### config.mk
export PLATFORM = asap7
export DESIGN_NAME = spi_xfer_arb
export DESIGN_NICKNAME = d
export VERILOG_FILES = /design/src/rtl/spi_xfer_arb_pkg.sv /design/src/rtl/spi_xfer_arb_rr_arb2.sv /design/src/rtl/spi_xfer_arb.sv
export SDC_FILE = /design/constraint.sdc
export NUM_CORES = 1
export LEC_CHECK = 0
export ABC_AREA = 0
export BUFFER_PORTS_ARGS = -buffer_cell BUFx3_ASAP7_75t_R
export CORE_AREA = 2.5 2.5 10.6 10.8
export CORNER = TC
export CTS_CLUSTER_DIAMETER = 5
export DETAILED_ROUTE_END_ITERATION = 12
export DIE_AREA = 0 0 13.1 13.3
export PLACE_DENSITY = 0.77
export SETUP_SLACK_MARGIN = 15.0
export SLEW_MARGIN = 15
export SYNTH_ARGS = -nofsm -noshare
export SYNTH_HDL_FRONTEND = slang
export SYNTH_HIERARCHICAL = 1
export SYNTH_MINIMUM_KEEP_SIZE = 0
export SYNTH_SLANG_ARGS = --single-unit
### constraint.sdc
# times in ps, capacitances in fF
create_clock -name i_clk -period 275 [get_ports i_clk]
set_clock_uncertainty 15 [all_clocks]
set_input_delay 13.75 -clock i_clk [delete_from_list [all_inputs] [get_ports i_clk]]
set_output_delay 13.75 -clock i_clk [all_outputs]
set_load 5 [all_outputs]
### src/rtl/spi_xfer_arb_pkg.sv
// Shared types and SPI register map for the two-requester SPI transfer arbiter.
package spi_xfer_arb_pkg;

  typedef enum logic [2:0] {
    StIdle,
    StSsOn,
    StTxWr,
    StGuard,
    StPoll,
    StRxRd,
    StSsOff,
    StDone
  } xfer_state_e;

  localparam logic        SpiAddrCtl    = 1'b0;
  localparam logic        SpiAddrData   = 1'b1;
  localparam int unsigned StatusBusyBit = 7;
  localparam int unsigned CtlSsBit      = 0;

  // Control-register write value with only the slave-select bit driven.
  function automatic logic [7:0] ctl_word(input logic ss);
    logic [7:0] w;
    w           = 8'h00;
    w[CtlSsBit] = ss;
    return w;
  endfunction

endpackage

### src/rtl/spi_xfer_arb_rr_arb2.sv
// Two-way round-robin arbiter: combinational winner, registered last-served pointer.
module spi_xfer_arb_rr_arb2 (
  input  logic       i_clk,
  input  logic       i_reset,
  input  logic [1:0] req_i,
  input  logic       upd_i,
  input  logic       served_i,
  output logic [1:0] gnt_o
);

  logic last_q, last_d;

  // On a tie the requester that was not served last wins.
  always_comb begin
    gnt_o = 2'b00;
    unique case (req_i)
      2'b01:   gnt_o = 2'b01;
      2'b10:   gnt_o = 2'b10;
      2'b11:   gnt_o = last_q ? 2'b01 : 2'b10;
      default: gnt_o = 2'b00;
    endcase
  end

  always_comb begin
    last_d = last_q;
    if (upd_i) begin
      last_d = served_i;
    end
  end

  always_ff @(posedge i_clk) begin
    if (i_reset) begin
      last_q <= 1'b1;
    end else begin
      last_q <= last_d;
    end
  end

endmodule

### src/rtl/spi_xfer_arb.sv
// Arbitrates two requesters onto one register-mapped SPI master and sequences each transfer.
module spi_xfer_arb
  import spi_xfer_arb_pkg::*;
#(
  parameter int unsigned GUARD_CYCLES = 4,
  parameter int unsigned LEN_W        = 8
) (
  input  logic             i_clk,
  input  logic             i_reset,
  input  logic [1:0]       i_req,
  input  logic [LEN_W-1:0] i_len0,
  input  logic [LEN_W-1:0] i_len1,
  input  logic [7:0]       i_tx_dat0,
  input  logic [7:0]       i_tx_dat1,
  output logic [1:0]       o_gnt,
  output logic [1:0]       o_tx_rdy,
  output logic [1:0]       o_rx_vld,
  output logic [7:0]       o_rx_dat,
  output logic [1:0]       o_done,
  output logic             o_spi_addr,
  output logic             o_spi_cs,
  output logic             o_spi_we,
  output logic [7:0]       o_spi_dat,
  input  logic [7:0]       i_spi_dat
);

  // GUARD_CYCLES must be at least 1.
  localparam int unsigned GcW = (GUARD_CYCLES > 1) ? $clog2(GUARD_CYCLES) : 1;
  localparam logic [GcW-1:0] GcLast = GcW'(GUARD_CYCLES - 1);

  xfer_state_e      state_q, state_d;
  logic             owner_q, owner_d;
  logic [LEN_W-1:0] len_q, len_d;
  logic [LEN_W-1:0] idx_q, idx_d;
  logic [GcW-1:0]   gcnt_q, gcnt_d;
  logic [1:0]       gnt_q, gnt_d;
  logic [7:0]       rx_dat_q, rx_dat_d;
  logic [1:0]       arb_gnt;
  logic             arb_upd;
  logic [1:0]       owner_oh;

  spi_xfer_arb_rr_arb2 u_rr_arb2 (
    .i_clk    (i_clk),
    .i_reset  (i_reset),
    .req_i    (i_req),
    .upd_i    (arb_upd),
    .served_i (owner_q),
    .gnt_o    (arb_gnt)
  );

  assign owner_oh = owner_q ? 2'b10 : 2'b01;
  assign o_gnt    = gnt_q;

  always_comb begin
    state_d    = state_q;
    owner_d    = owner_q;
    len_d      = len_q;
    idx_d      = idx_q;
    gcnt_d     = gcnt_q;
    gnt_d      = gnt_q;
    rx_dat_d   = rx_dat_q;
    arb_upd    = 1'b0;
    o_spi_cs   = 1'b0;
    o_spi_we   = 1'b0;
    o_spi_addr = SpiAddrCtl;
    o_spi_dat  = 8'h00;
    o_tx_rdy   = 2'b00;
    o_rx_vld   = 2'b00;
    o_done     = 2'b00;
    o_rx_dat   = rx_dat_q;

    unique case (state_q)
      StIdle: begin
        if (|i_req) begin
          owner_d = arb_gnt[1];
          len_d   = arb_gnt[1] ? i_len1 : i_len0;
          idx_d   = '0;
          gnt_d   = arb_gnt;
          state_d = StSsOn;
        end
      end
      StSsOn: begin
        o_spi_cs  = 1'b1;
        o_spi_we  = 1'b1;
        o_spi_dat = ctl_word(1'b1);
        state_d   = StTxWr;
      end
      StTxWr: begin
        o_spi_cs   = 1'b1;
        o_spi_we   = 1'b1;
        o_spi_addr = SpiAddrData;
        o_spi_dat  = owner_q ? i_tx_dat1 : i_tx_dat0;
        o_tx_rdy   = owner_oh;
        gcnt_d     = '0;
        state_d    = StGuard;
      end
      StGuard: begin
        // Bus idle while the SPI block starts shifting; busy is not trustworthy yet.
        if (gcnt_q == GcLast) begin
          state_d = StPoll;
        end else begin
          gcnt_d = gcnt_q + 1'b1;
        end
      end
      StPoll: begin
        o_spi_cs = 1'b1;
        if (!i_spi_dat[StatusBusyBit]) begin
          state_d = StRxRd;
        end
      end
      StRxRd: begin
        o_spi_cs   = 1'b1;
        o_spi_addr = SpiAddrData;
        rx_dat_d   = i_spi_dat;
        o_rx_dat   = i_spi_dat;
        o_rx_vld   = owner_oh;
        if (idx_q == len_q) begin
          state_d = StSsOff;
        end else begin
          idx_d   = idx_q + 1'b1;
          state_d = StTxWr;
        end
      end
      StSsOff: begin
        o_spi_cs  = 1'b1;
        o_spi_we  = 1'b1;
        o_spi_dat = ctl_word(1'b0);
        state_d   = StDone;
      end
      StDone: begin
        o_done  = owner_oh;
        gnt_d   = 2'b00;
        arb_upd = 1'b1;
        state_d = StIdle;
      end
      default: state_d = StIdle;
    endcase
  end

  always_ff @(posedge i_clk) begin
    if (i_reset) begin
      state_q  <= StIdle;
      owner_q  <= 1'b0;
      len_q    <= '0;
      idx_q    <= '0;
      gcnt_q   <= '0;
      gnt_q    <= 2'b00;
      rx_dat_q <= 8'h00;
    end else begin
      state_q  <= state_d;
      owner_q  <= owner_d;
      len_q    <= len_d;
      idx_q    <= idx_d;
      gcnt_q   <= gcnt_d;
      gnt_q    <= gnt_d;
      rx_dat_q <= rx_dat_d;
    end
  end

endmodule

### asap7_excerpts/config.mk
# Excerpt of asap7/config.mk
# The design's config.mk overrides what is set with ?=.
export DONT_USE_CELLS          = *x1p*_ASAP7* *xp*_ASAP7*
export DONT_USE_CELLS          += SDF* ICG*
export IO_PLACER_H             ?= M4
export IO_PLACER_V             ?= M5
export PLACE_DENSITY ?= 0.60
export MIN_ROUTING_LAYER       ?= M2
export MIN_CLK_ROUTING_LAYER   ?= M4
export MAX_ROUTING_LAYER       ?= M7
### asap7_excerpts/tech.lef
# Excerpt of asap7/lef/asap7_tech_1x_201209.lef
LAYER M1
  TYPE ROUTING ;
  DIRECTION VERTICAL ;
  PITCH 0.036 ;
  WIDTH 0.018 ;
END M1
LAYER M2
  TYPE ROUTING ;
  DIRECTION HORIZONTAL ;
  WIDTH 0.018 ;
  PITCH 0.045 0.036 ;
END M2
LAYER M3
  TYPE ROUTING ;
  DIRECTION VERTICAL ;
  PITCH 0.036 ;
  WIDTH 0.018 ;
END M3
LAYER M4
  TYPE ROUTING ;
  DIRECTION HORIZONTAL ;
  PITCH 0.048 ;
  WIDTH 0.024 ;
END M4
LAYER M5
  TYPE ROUTING ;
  DIRECTION VERTICAL ;
  PITCH 0.048 ;
  WIDTH 0.024 ;
END M5
LAYER M6
  TYPE ROUTING ;
  DIRECTION HORIZONTAL ;
  PITCH 0.064 ;
  WIDTH 0.032 ;
END M6
LAYER M7
  TYPE ROUTING ;
  DIRECTION VERTICAL ;
  PITCH 0.064 ;
  WIDTH 0.032 ;
  TYPE ROUTING ;
  DIRECTION VERTICAL ;
END M7
# Excerpt of asap7/lef/asap7sc7p5t_28_R_1x_220121a.lef
SITE asap7sc7p5t
  CLASS CORE ;
  SIZE 0.054 BY 0.270 ;
END asap7sc7p5t
### asap7_excerpts/setRC.tcl
# Excerpt of asap7/setRC.tcl
# Resistance in kohm and capacitance in fF, per um of wire. Final timing uses extracted values instead.
set_layer_rc -layer M2 -resistance 4.62311E-02 -capacitance 1.84542E-01
set_layer_rc -layer M3 -resistance 3.63251E-02 -capacitance 1.53955E-01
set_layer_rc -layer M4 -resistance 2.03083E-02 -capacitance 1.89434E-01
set_layer_rc -layer M5 -resistance 1.93005E-02 -capacitance 1.71593E-01
set_layer_rc -layer M6 -resistance 1.18619E-02 -capacitance 1.76146E-01
set_layer_rc -layer M7 -resistance 1.25311E-02 -capacitance 1.47030E-01
set_wire_rc -signal -resistance 3.23151E-02 -capacitance 1.73323E-01
set_wire_rc -clock -resistance 5.13971E-02 -capacitance 1.44549E-01
### asap7_excerpts/cells.lib
/* Parts of the Liberty data used for synthesis and timing (excerpt, values as in the source). It
   holds, for a selection of cell families, the type with the most instances after synthesis of the
   first run. It also covers part of the worst setup path after synthesis of the first run. Delay
   tables are given for some arcs of that path. Of an arc's conditions, only those that set its
   delay on the path are kept. The other tables are samples, cut to their first index points. All
   files have the units and conditions of the first. Everything else is left out. */
/* asap7/lib/NLDM/asap7sc7p5t_AO_RVT_TT_nldm_211120.lib.gz */
library (asap7sc7p5t_AO_RVT_TT_nldm_211120) {
  delay_model : table_lookup;
  capacitive_load_unit (1,ff);
  leakage_power_unit : "1pW";
  time_unit : "1ps";
  voltage_unit : "1V";
  nom_temperature : 25;
  nom_voltage : 0.7;
  operating_conditions (PVT_0P7V_25C) {
    process : 1;
    temperature : 25;
    voltage : 0.7;
  }
  lu_table_template (delay_template_7x7_x1) {
    variable_1 : input_net_transition;
    variable_2 : total_output_net_capacitance;
  }
  cell (AO21x1_ASAP7_75t_R) {
    area : 0.08748;
    leakage_power () {
      value : 121.333;
    }
    pin (Y) {
      direction : output;
      function : "(A1 * A2) + (B)";
    }
    pin (A1) {
      direction : input;
      capacitance : 0.556025;
      rise_capacitance : 0.556025;
      fall_capacitance : 0.547479;
    }
    pin (A2) {
      direction : input;
      capacitance : 0.57002;
      rise_capacitance : 0.57002;
      fall_capacitance : 0.56961;
    }
    pin (B) {
      direction : input;
      capacitance : 0.570737;
      rise_capacitance : 0.56451;
      fall_capacitance : 0.570737;
    }
  }
  cell (AOI21x1_ASAP7_75t_R) {
    area : 0.11664;
    pin (Y) {
      direction : output;
      function : "(!A1 * !B) + (!A2 * !B)";
      timing () {
        related_pin : "B";
        timing_sense : negative_unate;
        timing_type : combinational;
        when : "(A1 * !A2)";
        cell_rise (delay_template_7x7_x1) {
          index_1 ("5, 10, 20, 40, 80, 160, 320");
          index_2 ("0.36, 0.72, 1.44, 2.88, 5.76, 11.52, 23.04");
          values ( \
            "8.80199, 10.2761, 13.1697, 18.8431, 30.0584, 52.3643, 96.8933", \
            "10.3047, 11.7541, 14.7002, 20.4118, 31.6265, 53.9589, 98.4339", \
            "13.0771, 14.8806, 17.9231, 23.5692, 34.8207, 57.2122, 101.641", \
            "16.8376, 19.17, 23.2923, 30.0869, 41.5055, 63.7484, 108.211", \
            "21.7051, 24.8988, 30.3837, 39.5375, 54.1464, 77.5279, 121.396", \
            "28.1571, 32.4026, 39.7459, 52.1511, 71.3536, 102.296, 149.052", \
            "36.7224, 42.3474, 52.0501, 68.4358, 94.4841, 135.466, 197.9" \
          );
        }
      }
    }
    pin (A1) {
      direction : input;
      capacitance : 1.11252;
      rise_capacitance : 1.09883;
      fall_capacitance : 1.11252;
    }
    pin (A2) {
      direction : input;
      capacitance : 0.963289;
      rise_capacitance : 0.963289;
      fall_capacitance : 0.962465;
    }
    pin (B) {
      direction : input;
      capacitance : 1.13437;
      rise_capacitance : 1.13437;
      fall_capacitance : 1.1324;
    }
  }
}
/* asap7/lib/NLDM/asap7sc7p5t_INVBUF_RVT_TT_nldm_220122.lib.gz */
library (asap7sc7p5t_INVBUF_RVT_TT_nldm_211120) {
  cell (INVx1_ASAP7_75t_R) {
    area : 0.04374;
    leakage_power () {
      value : 51.1588;
    }
    pin (Y) {
      direction : output;
      function : "!A";
    }
    pin (A) {
      direction : input;
      capacitance : 0.619928;
      rise_capacitance : 0.619928;
      fall_capacitance : 0.619647;
    }
  }
}
/* asap7/lib/NLDM/asap7sc7p5t_SEQ_RVT_TT_nldm_220123.lib */
library (asap7sc7p5t_SEQ_RVT_TT_nldm_220123) {
  lu_table_template (delay_template_7x7) {
    variable_1 : input_net_transition;
    variable_2 : total_output_net_capacitance;
  }
  power_lut_template (passive_power_template_7x1) {
    variable_1 : input_transition_time;
  }
  cell (DFFHQNx1_ASAP7_75t_R) {
    area : 0.2916;
    leakage_power () {
      value : 229.737;
    }
    pin (QN) {
      direction : output;
      function : "IQN";
      timing () {
        related_pin : "CLK";
        timing_sense : non_unate;
        timing_type : rising_edge;
        cell_fall (delay_template_7x7) {
          index_1 ("5, 10, 20, 40, 80, 160, 320");
          index_2 ("0.72, 1.44, 2.88, 5.76, 11.52, 23.04, 46.08");
          values ( \
            "45.3965, 50.6291, 58.9449, 71.3712, 92.0028, 130.155, 205.035", \
            "47.1353, 52.3665, 60.6831, 73.1098, 93.7363, 131.906, 206.78", \
            "50.4067, 55.6394, 63.9543, 76.3841, 97.0178, 135.181, 210.049", \
            "56.0443, 61.2689, 69.5821, 82.014, 102.663, 140.816, 215.688", \
            "63.7522, 69.0054, 77.3232, 89.7627, 110.403, 148.556, 223.446", \
            "74.2208, 79.4393, 87.7537, 100.194, 120.85, 159.017, 233.905", \
            "88.24, 93.4425, 101.744, 114.199, 134.848, 173.039, 247.907" \
          );
        }
      }
    }
    pin (CLK) {
      direction : input;
      capacitance : 0.474736;
      rise_capacitance : 0.474467;
      fall_capacitance : 0.474736;
      internal_power () {
        when : "(!D * !QN)";
        fall_power (passive_power_template_7x1) {
          index_1 ("5, 10");
          values ( \
            "0.573837, 0.570405" \
          );
        }
      }
    }
    pin (D) {
      direction : input;
      capacitance : 0.558822;
      rise_capacitance : 0.558822;
      fall_capacitance : 0.555706;
    }
    ff (IQN,IQNN) {
      clocked_on : "CLK";
      next_state : "!D";
    }
  }
}
/* asap7/lib/NLDM/asap7sc7p5t_SIMPLE_RVT_TT_nldm_211120.lib.gz */
library (asap7sc7p5t_SIMPLE_RVT_TT_nldm_211120) {
  cell (AND2x2_ASAP7_75t_R) {
    area : 0.08748;
    leakage_power () {
      value : 149.786;
    }
    pin (Y) {
      direction : output;
      function : "(A * B)";
    }
    pin (A) {
      direction : input;
      capacitance : 0.483326;
      rise_capacitance : 0.483326;
      fall_capacitance : 0.470103;
    }
    pin (B) {
      direction : input;
      capacitance : 0.526322;
      rise_capacitance : 0.526025;
      fall_capacitance : 0.526322;
    }
  }
}
# The excerpt's cells in the synthesized netlist of the first run
synth_cell_usage:
  columns: ["cell", "n", "area_um2"]
  rows:
  - ["AND2x2", 35, 3.062]
  - ["DFFHQNx1", 33, 9.623]
  - ["INVx1", 27, 1.181]
  - ["AO21x1", 25, 2.187]
  - ["AOI21x1", 3, 0.350]
  - ["other types (23)", 131, 14.128]
  - ["total", 254, 30.531]

# Worst setup path after synthesis of the first run, arc by arc
# No wires, ideal clock.
synth_path_start:
  kind: "reg-to-reg"
  launch_clk_at_ps: 0.0
synth_arcs:
  columns: ["cell", "arc", "edge_in_out", "input_slew_ps", "fanout", "load_fF", "cell_delay_ps", "out_arrival_ps"]
  rows:
  - ["DFFHQNx1", "CLK to QN", "rise to fall", 0.0, 7, 4.69, 65.0, 65.0]
  - ["XNOR2x2", "A to Y", "fall to rise", 46.4, 1, 0.59, 35.9, 100.9]
  - ["AND4x2", "A to Y", "rise to rise", 9.8, 5, 3.54, 40.3, 141.1]
  - ["AOI211x1", "A2 to Y", "rise to fall", 26.3, 4, 3.05, 35.3, 176.4]
  - ["OA211x2", "A2 to Y", "fall to fall", 50.3, 1, 1.13, 44.4, 220.8]
  - ["AOI21x1", "B to Y", "fall to rise", 14.5, 1, 0.56, 12.5, 233.3]
synth_path_end:
  arrival_ps: 233.3
  required_ps: 239.1
  slack_ps: 5.9

==> impl_metrics.tcl, run 1 <==
set metrics [dict create \
    core.rowCount 30 \
    cts-root-to-sink-buffers 2 \
    port_buffers 70 \
    synth_top_area_cell "DFFHQNx1_ASAP7_75t_R" \
    layout_common_cells "BUFx3_ASAP7_75t_R, BUFx2_ASAP7_75t_R, DFFHQNx1_ASAP7_75t_R, BUFx6f_ASAP7_75t_R, AND2x2_ASAP7_75t_R" \
    vdd.ir_drop.worst_mv 3.21 \
    initial_core_util_pct 46.8 \
    leakagePower_uw 0.0540 \
    leading_post_synthesis_cells_by_cell_area "DFFHQNx1_ASAP7_75t_R, AND2x2_ASAP7_75t_R, AO21x1_ASAP7_75t_R" \
    dp_slack_ps 8.23 \
    instances_no_fill 468 \
    die_height_um 13.3 \
    clock_tree.root_cell "BUFx2_ASAP7_75t_R" \
    drv_slew 0 \
    finalSetupTns_ps -29.0 \
    flop_and_latch_count_out_of_synthesis 33 \
    final_layout_size_suffix_gt1_share_pct 63.7 \
    routability_congestion 0.508 \
    synthesis.nets 298 \
    worst_setup_hold_path_clk_slew_ps 32 \
    coreArea_um2 65.2 \
    period_minus_slack_ps 282 \
    worst-setup-path-type "reg -> out" \
    detail_route.vias_per_cell 6.43 \
    synth.yosys.warnings 33 \
    grt_start_max_net_pins 19 \
    yosysTopAreaCellShare_pct 31.5 \
    layout.filler_cells 295 \
    timing.max_cap.violations 0 \
    tritoncts_clock_tree "done" \
    postRouteWirelength_um 968 \
    slew-limit-headroom_pct 73.4 \
    setup_repair_after_global_routing_missed_its_margin "true" \
    pin_count 71 \
    globalRouteOverflowTotal 0 \
    crit_fanout 7 \
    critical_path.endpoint_type "output port" \
    design.final.nets 452 \
    holdCritPathClass "in -> reg" \
    num_vias 3011 \
    power_per_cell_area_mw_per_mm2 10100 \
    violations "negative setup slack" \
    ctsHtreeMaxLevel 2 \
    first_global_vias 2616 \
    firstDrtPassIters 4 \
    clkSinkCount 33 \
    cp_data_arrival_time_ps 253 \
    timing.fmax_mhz 3540 \
    diodes 0 \
    netlist_instances 254 \
    mostFrequentLayoutCell "BUFx3_ASAP7_75t_R" \
    die_width_um 13.1 \
    all_layer_global_routing_usage_pct 5.55 \
    hold_viol_final 0 \
    outcome "complete, but fails checks" \
    syn-mean-instance-area_um2 0.120 \
    tightestPinTransition_ps 85.2 \
    die_area_um2 174 \
    setup_viol 12 \
    layout_setup_ws_ps -7.14 \
    grt_first_pass_wirelength_um 1270 \
    clk_latency_ps 52 \
    synthToLayoutAreaGrowth_pct 58.5 \
    numCtsBuffers 5 \
    synth.cell_area_um2 30.5 \
    worst-endpoint-required_ps 246 \
    placed_instances 387 \
    post-route-drc-count 0 \
    post-route-period-util_pct 103 \
    drt_iter0_drc 118 \
    yosys.cell_types.count 28 \
    dpl.hpwl_um 577 \
    cp-start-kind "register" \
    seq_area_frac_synth_pct 31.5 \
    antenna_violating_nets_post_route 0 \
    post_drt_wl_per_cell_um 2.07 \
]
through the flow:
| step | instance area, um2 | total power (uW) | hold slack (ps) | utilization (%) |
|---|---|---|---|---|
| after floorplan | 30.6 | 309 | 12.7 | - |
| after global placement | 39.0 | 351 | 41.7 | 59.8 |
| after detailed placement | 39.0 | 351 | 42.6 | 59.8 |
| after CTS | 44.5 | 446 | 0.316 | 68.3 |
| after global routing | 48.4 | 503 | 0.739 | 74.2 |
| final | 48.4 | 491 | 3.10 | 74.2 |
critical path: stages, from the launching register on:
cell and delay [ps]:
DFFHQNx1_ASAP7_75t_R 69, BUFx3_ASAP7_75t_R 35, INVx4_ASAP7_75t_R 14, AND2x4_ASAP7_75t_R 21, AO21x1_ASAP7_75t_R 19, AND2x2_ASAP7_75t_R 22
BUFx6f_ASAP7_75t_R 19
final timing paths:
kind,slack (ps),cells after the start,endpoint,start
min reg2reg,46,1,len_q[4],len_q[4]
min,3,5,len_q[0],i_len1[0]
max,-7,6,o_spi_dat[0],state_q[1]
max reg2reg,-5,8,state_q[0],state_q[1]
metal layers:
layer	vias up	global-route usage, %	wire, um
M1	1171	-	-
M2	1547	10.6	300
M3	238	10.9	491
M4	55	2.84	116
M5	0	2.75	60
M6	0	0	0
M7	-	0	0
kinds of logic after synthesis:
logic type      synth area share, %
flops                          31.5
compound gates                 25.7
simple gates                   30.0
xor+xnor                       4.25
buf+inv                        8.50
registers in the layout, indices dropped and copies added, names as in the netlist:
signal / cells
u_rr_arb2/last_q: 1
len_q: 8
owner_q: 1
gcnt_q: 2
o_gnt: 2
rx_dat_q: 8
idx_q: 8
state_q: 3
power by group:
part | internal [uW] | leakage [uW] | total, uW | switching, uW
registers | 161 | 0.00733 | 173 | 12.0
clock network | 28.7 | 0.000546 | 75.7 | 47.0
logic | 135 | 0.0461 | 242 | 107
total | 325 | 0.0540 | 491 | 166
cell type report:
type	instances	area [um2]	share of cell area [%]
clock buffer	7	0.554	1.15
inverter	27	1.27	2.62
timing repair buffer	163	15.4	31.9
multi-input combinational	178	19.7	40.8
sequential	33	9.62	19.9
tap	60	1.75	3.62
timing repair:
action,in CTS,in global routing
gates cloned,2,6
hold endpoints to repair,21,6
setup buffers,15,8
pin swaps,6,20
setup endpoints to repair,25,45
hold buffers,33,10
gates resized for setup,28,48
Yosys cell counts:
master                number
AND4x2_ASAP7_75t_R         2
AOI21x1_ASAP7_75t_R        3
BUFx3_ASAP7_75t_R          2
NOR3x1_ASAP7_75t_R         2
BUFx6f_ASAP7_75t_R         2
AND2x2_ASAP7_75t_R        35
OR3x1_ASAP7_75t_R          7
OAI21x1_ASAP7_75t_R        3
NAND2x1_ASAP7_75t_R       15
OR4x1_ASAP7_75t_R          4
OA21x2_ASAP7_75t_R        11
OR5x1_ASAP7_75t_R          1
AND5x1_ASAP7_75t_R         3
AO21x1_ASAP7_75t_R        25
AND3x2_ASAP7_75t_R         1
AO221x1_ASAP7_75t_R        2
XNOR2x2_ASAP7_75t_R        7
XNOR2x1_ASAP7_75t_R        1
NOR2x1_ASAP7_75t_R        16
AO221x2_ASAP7_75t_R        1
AND4x1_ASAP7_75t_R         2
BUFx2_ASAP7_75t_R         13
INVx1_ASAP7_75t_R         27
DFFHQNx1_ASAP7_75t_R      33
AOI211x1_ASAP7_75t_R      10
AND3x1_ASAP7_75t_R        10
OR2x2_ASAP7_75t_R          2
OA211x2_ASAP7_75t_R       14
(Power assumes the default switching activity.)
==> run 2: changes to the inputs <==
- ABC_AREA: 0 -> 1
- CORE_AREA: 2.5 2.5 10.6 10.8 -> 2.5 2.5 10.9 11.1
- DIE_AREA: 0 0 13.1 13.3 -> 0 0 13.4 13.6
==> run 2 against run 1 <==
  * The run still ends with negative setup slack unresolved
  * Final cell count grew 0.21%
  * Synthesized cell count grew 7.9%
  * Final area grew 1.7%
  * Sequential share of layout area shrank 0.31 points
  * Flip-flop and latch count is the same
  * Via count shrank 6.8%
  * Clock power grew 19%
  * Power grew 94%
  * Wire length shrank 5.6%
  * Core utilization shrank 3.5 points
  * Non-clock buffer count shrank 26
==> impl_metrics.tcl, run 2 <==
set metrics [dict create \
    outcome "complete, but fails checks" \
    violations "negative setup slack" \
    grt_first_pass_wirelength_um 1290 \
    worst-setup-path-type "reg -> out" \
    mostFrequentLayoutCell "BUFx3_ASAP7_75t_R" \
    period_minus_slack_ps 298 \
    leading_post_synthesis_cells_by_cell_area "DFFHQNx1_ASAP7_75t_R, NAND2x1_ASAP7_75t_R, NOR2x1_ASAP7_75t_R" \
    timing.reg2reg.worst_path_depth 11 \
    layout_setup_ws_ps -22.7 \
    timing.fmax_mhz 3360 \
    multi_input_comb_area_um2 21.8 \
    design.final.nets 450 \
    holdCritPathClass "in -> reg" \
    synth.cell_area_um2 33.3 \
    fin_hold_ws_ps 0.619 \
    hold-path-cell-count 6 \
    worst_setup_hold_path_clk_slew_ps 31 \
    instances_no_fill 469 \
    drv_slew 0 \
    dp_slack_ps 14.7 \
    layout_common_cells "BUFx3_ASAP7_75t_R, INVx1_ASAP7_75t_R, DFFHQNx1_ASAP7_75t_R, NAND2x1_ASAP7_75t_R, BUFx2_ASAP7_75t_R" \
    core.rowCount 31 \
    firstDrtPassIters 2 \
    clk_latency_ps 52 \
    hold_end "o_gnt[0]" \
    routability_congestion 0.541 \
    finalSetupTns_ps -458 \
    final_layout_size_suffix_gt1_share_pct 56.3 \
    dpl.hpwl_um 609 \
    vdd.ir_drop.worst_mv 4.55 \
    yosysTopAreaCellShare_pct 28.9 \
    cp_data_arrival_time_ps 269 \
    die_area_um2 182 \
    worst-r2r-setup-slack_ps -19 \
    seq_area_frac_synth_pct 28.9 \
    post-route-period-util_pct 108 \
    tritoncts_clock_tree "done" \
    placed_instances 405 \
    postRouteWirelength_um 914 \
    post_drt_wl_per_cell_um 1.95 \
    port_buffers 70 \
    clkSinkCount 33 \
    first_global_vias 2666 \
    min-delay-start "i_req[0]" \
    initial_core_util_pct 47.8 \
    synthesis.nets 318 \
    die_width_um 13.4 \
    worstReg2RegEnd "idx_q[4]" \
    timing.rr.start "state_q[0]" \
    yosys.cell_types.count 33 \
    synth.yosys.warnings 33 \
    layout.filler_cells 327 \
    ctsHtreeMaxLevel 2 \
    num_vias 2805 \
    drt_iter0_drc 51 \
    ys_dominant_reg_cell "DFFHQNx1_ASAP7_75t_R" \
    die_height_um 13.6 \
    synthToLayoutAreaGrowth_pct 47.8 \
    all_layer_global_routing_usage_pct 5.49 \
    globalRouteOverflowTotal 0 \
    syn-mean-instance-area_um2 0.122 \
    synth_top_area_cell "DFFHQNx1_ASAP7_75t_R" \
    diodes 0 \
    crit_fanout 7 \
    timing.max_cap.violations 0 \
    largest_registers "idx_q: 8 flops, len_q: 8 flops, rx_dat_q: 8 flops" \
    critical_path.endpoint_type "output port" \
    flop_and_latch_count_out_of_synthesis 33 \
    area.sequential_um2 9.64 \
    tightestPinTransition_ps 74.5 \
    detail_route.vias_per_cell 5.98 \
    coreArea_um2 69.6 \
    netlist_instances 274 \
    numCtsBuffers 5 \
    most_used_standard_cell_by_instance_count_after_synthesis "INVx1_ASAP7_75t_R" \
    hold_viol_final 0 \
    cts-root-to-sink-buffers 2 \
    asyncSetResetFlopFracSynth_pct 0 \
    post-route-drc-count 0 \
    slew-limit-headroom_pct 76.7 \
    most_numerous_cell_types_in_the_synthesized_netlist "INVx1_ASAP7_75t_R, DFFHQNx1_ASAP7_75t_R, NAND2x1_ASAP7_75t_R" \
    power_per_cell_area_mw_per_mm2 19300 \
    leakagePower_uw 0.0529 \
    clock_tree.root_cell "BUFx2_ASAP7_75t_R" \
    grt_start_max_net_pins 21 \
    layout.core_utilization_pct 70.7 \
    cp-start-kind "register" \
    setup_repair_after_global_routing_missed_its_margin "true" \
    worst-endpoint-required_ps 246 \
    setup_viol 26 \
    antenna_violating_nets_post_route 0 \
    pin_count 71 \
]
==> run 2: cell count changes in the layout (fill, tap and decap cells not counted), moves of 10 or more <==
cell,before,now
NAND2x1_ASAP7_75t_R,14,30
BUFx2_ASAP7_75t_R,51,24
AOI211x1_ASAP7_75t_R,10,0
INVx1_ASAP7_75t_R,23,35
AOI21x1_ASAP7_75t_R,3,18
AND2x2_ASAP7_75t_R,24,11
==> run 2: worst max-delay path by stage <==
stage	start	to	slack, ps
CTS	state_q[1]	o_spi_dat[5]	-16
floorplan	state_q[1]	rx_dat_q[0]	16
global placement	idx_q[0]	idx_q[7]	18
detailed placement	state_q[0]	o_spi_dat[0]	15
global route	state_q[0]	o_rx_dat[2]	-33
finish	state_q[2]	o_spi_dat[0]	-23
==> run 2: final cells by class <==
cell class / count / share of cell area, %
well taps: 62 / 3.67
flip-flops and latches: 33 / 19.6
repair buffers: 137 / 27.0
multi-input cells: 187 / 44.2
clock buffers: 8 / 1.45
inverters: 42 / 4.09
==> run 2: routing by layer <==
metal | GRT usage (%) | up-vias | routed length (um)
M4 | 2.16 | 56 | 85
M3 | 11.0 | 172 | 444
M5 | 2.77 | 0 | 74
M6 | 0 | 0 | 0
M1 | - | 1135 | -
M7 | 0 | - | 0
M2 | 10.8 | 1442 | 309
==> run 2: timing repair <==
action                                  4_1_cts  5_1_grt
hold buffers                                 15        1
setup buffers                                24       15
gates cloned                                  3        0
gates resized for setup                      25       32
hold endpoints to repair                     20        1
pin swaps                                    17       14
endpoints found under the setup margin       25       46
==> run 2: through the flow <==
step	total power, uW	area (um2)
after floorplan	600	33.5
after global placement	693	41.3
after detailed placement	696	41.3
after CTS	864	46.3
after global routing	978	49.2
final	950	49.2
==> run 2: power by group <==
group / internal, uW / switching (uW) / total (uW)
Sequential: 196 / 26.2 / 222
Combinational: 309 / 329 / 639
Clock: 40.7 / 49.2 / 89.9
==> run 2: critical path, cell delays in order, from the launching register on <==
cell                  delay [ps]
DFFHQNx2_ASAP7_75t_R          70
INVx3_ASAP7_75t_R             14
OR3x2_ASAP7_75t_R             55
NOR2x2_ASAP7_75t_R            22
AO221x2_ASAP7_75t_R           35
BUFx6f_ASAP7_75t_R            20
==> run 2: logic make-up after synthesis <==
| kind of cell | Yosys count | synth area share [%] |
|---|---|---|
| buffers and inverters | 56 | 9.72 |
| XOR/XNOR | 16 | 7.71 |
| AND/OR/NAND/NOR | 100 | 30.6 |
| AO/OA/AOI/OAI | 69 | 23.0 |
| flip-flops | 33 | 28.9 |
==> run 3: changes to the inputs <==
- CORE_AREA: 2.5 2.5 10.9 11.1 -> 2.5 2.5 11.3 11.5
- DIE_AREA: 0 0 13.4 13.6 -> 0 0 13.8 14
- PLACE_DENSITY: 0.77 -> 0.72
==> run 3 against run 2 <==
  * Count of clock-buffer cells in the layout stayed put
  * Final cell count fell by 1.3%
  * Non-clock buffer count is 8 lower
  * Final area shrank 2.0%
  * Maximum frequency decreased by 0.16%
  * Die area is 6.0% higher
  * Core utilization shrank 6.9 points
  * Largest cell class unchanged
  * Sequential power barely moved
  * Sequential share of layout area grew 0.41 points
  * The flow still finishes with violations (negative setup slack)
  * Critical path depth is the same
==> impl_metrics.tcl, run 3 (same netlist as run 2, synthesis figures left out) <==
set metrics [dict create \
    outcome "complete, but fails checks" \
    violations "negative setup slack" \
    layout_setup_ws_ps -23.2 \
    dpl.hpwl_um 620 \
    largest_registers "idx_q: 8 flops, len_q: 8 flops, rx_dat_q: 8 flops" \
    timing.reg2reg.worst_path_depth 10 \
    hold_viol_final 0 \
    clock_tree.root_cell "BUFx2_ASAP7_75t_R" \
    leakagePower_uw 0.0506 \
    holdCritPathClass "in -> reg" \
    grt_busiest_layer "M2" \
    drv_slew 0 \
    worst_setup_hold_path_clk_slew_ps 29 \
    final_layout_size_suffix_gt1_share_pct 55.4 \
    clkSinkCount 33 \
    coreArea_um2 75.6 \
    die_area_um2 193 \
    initial_core_util_pct 44.1 \
    cts-root-to-sink-buffers 2 \
    layout_common_cells "BUFx3_ASAP7_75t_R, INVx1_ASAP7_75t_R, DFFHQNx1_ASAP7_75t_R, NAND2x1_ASAP7_75t_R, BUFx2_ASAP7_75t_R" \
    tightestPinTransition_ps 79.0 \
    slew-limit-headroom_pct 75.3 \
    routability_congestion 0.551 \
    cp-start-kind "register" \
    grt_first_pass_wirelength_um 1230 \
    postRouteWirelength_um 842 \
    antenna_violating_nets_post_route 0 \
    power_per_cell_area_mw_per_mm2 18500 \
    grtUsagem3_pct 9.29 \
    die_height_um 14 \
    tritoncts_clock_tree "done" \
    period_minus_slack_ps 298 \
    first_global_vias 2558 \
    critical_path.endpoint_type "output port" \
    synthToLayoutAreaGrowth_pct 44.7 \
    detail_route.vias_per_cell 5.90 \
    die_width_um 13.8 \
    design.final.nets 442 \
    timing.max_cap.violations 0 \
    diodes 0 \
    pin_count 71 \
    port_buffers 70 \
    grt_start_max_net_pins 21 \
    fin_hold_ws_ps 2.40 \
    worst-setup-path-type "reg -> out" \
    hold-path-cell-count 4 \
    groute.layer.m2.usage_pct 10.0 \
    num_vias 2730 \
    globalRoutem4Util_pct 1.99 \
    setup_viol 21 \
    clk_latency_ps 52 \
    all_layer_global_routing_usage_pct 4.92 \
    layout.filler_cells 360 \
    dp_slack_ps 17.2 \
    post_drt_wl_per_cell_um 1.82 \
    vdd.ir_drop.worst_mv 5.71 \
    firstDrtPassIters 4 \
    post-route-drc-count 0 \
    post-route-period-util_pct 108 \
    numCtsBuffers 5 \
    ctsHtreeMaxLevel 2 \
    timing.fmax_mhz 3350 \
    drt_iter0_drc 50 \
    worst-endpoint-required_ps 246 \
    mostFrequentLayoutCell "BUFx3_ASAP7_75t_R" \
    crit_fanout 6 \
    cp_data_arrival_time_ps 269 \
    globalRouteOverflowTotal 0 \
    core.rowCount 32 \
    setup_repair_after_global_routing_missed_its_margin "true" \
]
## run 3: changes by cell type in the layout (fill, tap and decap cells not counted), moves of 2 or more
cell                before  now
AND3x1_ASAP7_75t_R       4    2
AND3x4_ASAP7_75t_R       1    3
AO22x1_ASAP7_75t_R       5    7
AO22x2_ASAP7_75t_R       2    0
BUFx4f_ASAP7_75t_R       1    3
BUFx6f_ASAP7_75t_R      23   14
## run 3: stage by stage
stage	cells	utilization [%]	setup TNS (ps)	cell area, um2	power [uW]
6_report	463	63.8	-361	48.2	892
3_3_place_gp	408	54.9	0	41.5	696
4_1_cts	451	60.3	-178	45.6	834
5_1_grt	463	63.8	-589	48.2	923
3_5_place_dp	408	54.9	0	41.5	699
2_1_floorplan	274	-	0	33.5	600
## run 3: area by class of cell
type	instances	area, um2	area share [%]
inverters	42	2.01	4.17
clock buffers	8	0.583	1.21
well taps	64	1.87	3.87
multi-input cells	187	22.0	45.6
repair buffers	129	12.1	25.2
flip-flops and latches	33	9.64	20.0
## run 3: per-layer routing
layer | routed length (um) | part of all wire [%]
M7 | 0 | 0
M6 | 0 | 0
M5 | 65 | 7.7
M4 | 74 | 8.8
M3 | 381 | 45
M2 | 320 | 38
## run 3: critical path, stage by stage, from the launching register on
cell	delay (ps)
DFFHQNx1_ASAP7_75t_R	65
BUFx3_ASAP7_75t_R	27
OR3x2_ASAP7_75t_R	49
NOR2x1_ASAP7_75t_R	24
AO22x1_ASAP7_75t_R	27
BUFx3_ASAP7_75t_R	24
## run 3: worst paths after layout
kind                start           end  slack [ps]
min          i_spi_dat[6]   rx_dat_q[6]           2
max            state_q[1]  o_spi_dat[3]         -23
min reg2reg      o_gnt[0]      o_gnt[0]          52
max reg2reg    state_q[1]      idx_q[5]           7
## run 3: power by group
group          switching, uW  total (uW)  internal [uW]
Clock                   46.3        75.3           29.0
Combinational            317         596            279
Sequential              25.1         221            196
Total                    389         892            504
## run 3: timing repair
action / CTS / global route
pin swaps: 6 / 13
hold buffers: 14 / 1
resized for setup: 16 / 27
setup buffers: 20 / 11
endpoints found under the setup margin: 24 / 46
hold endpoints to repair: 21 / 1
gates cloned: 3 / 0
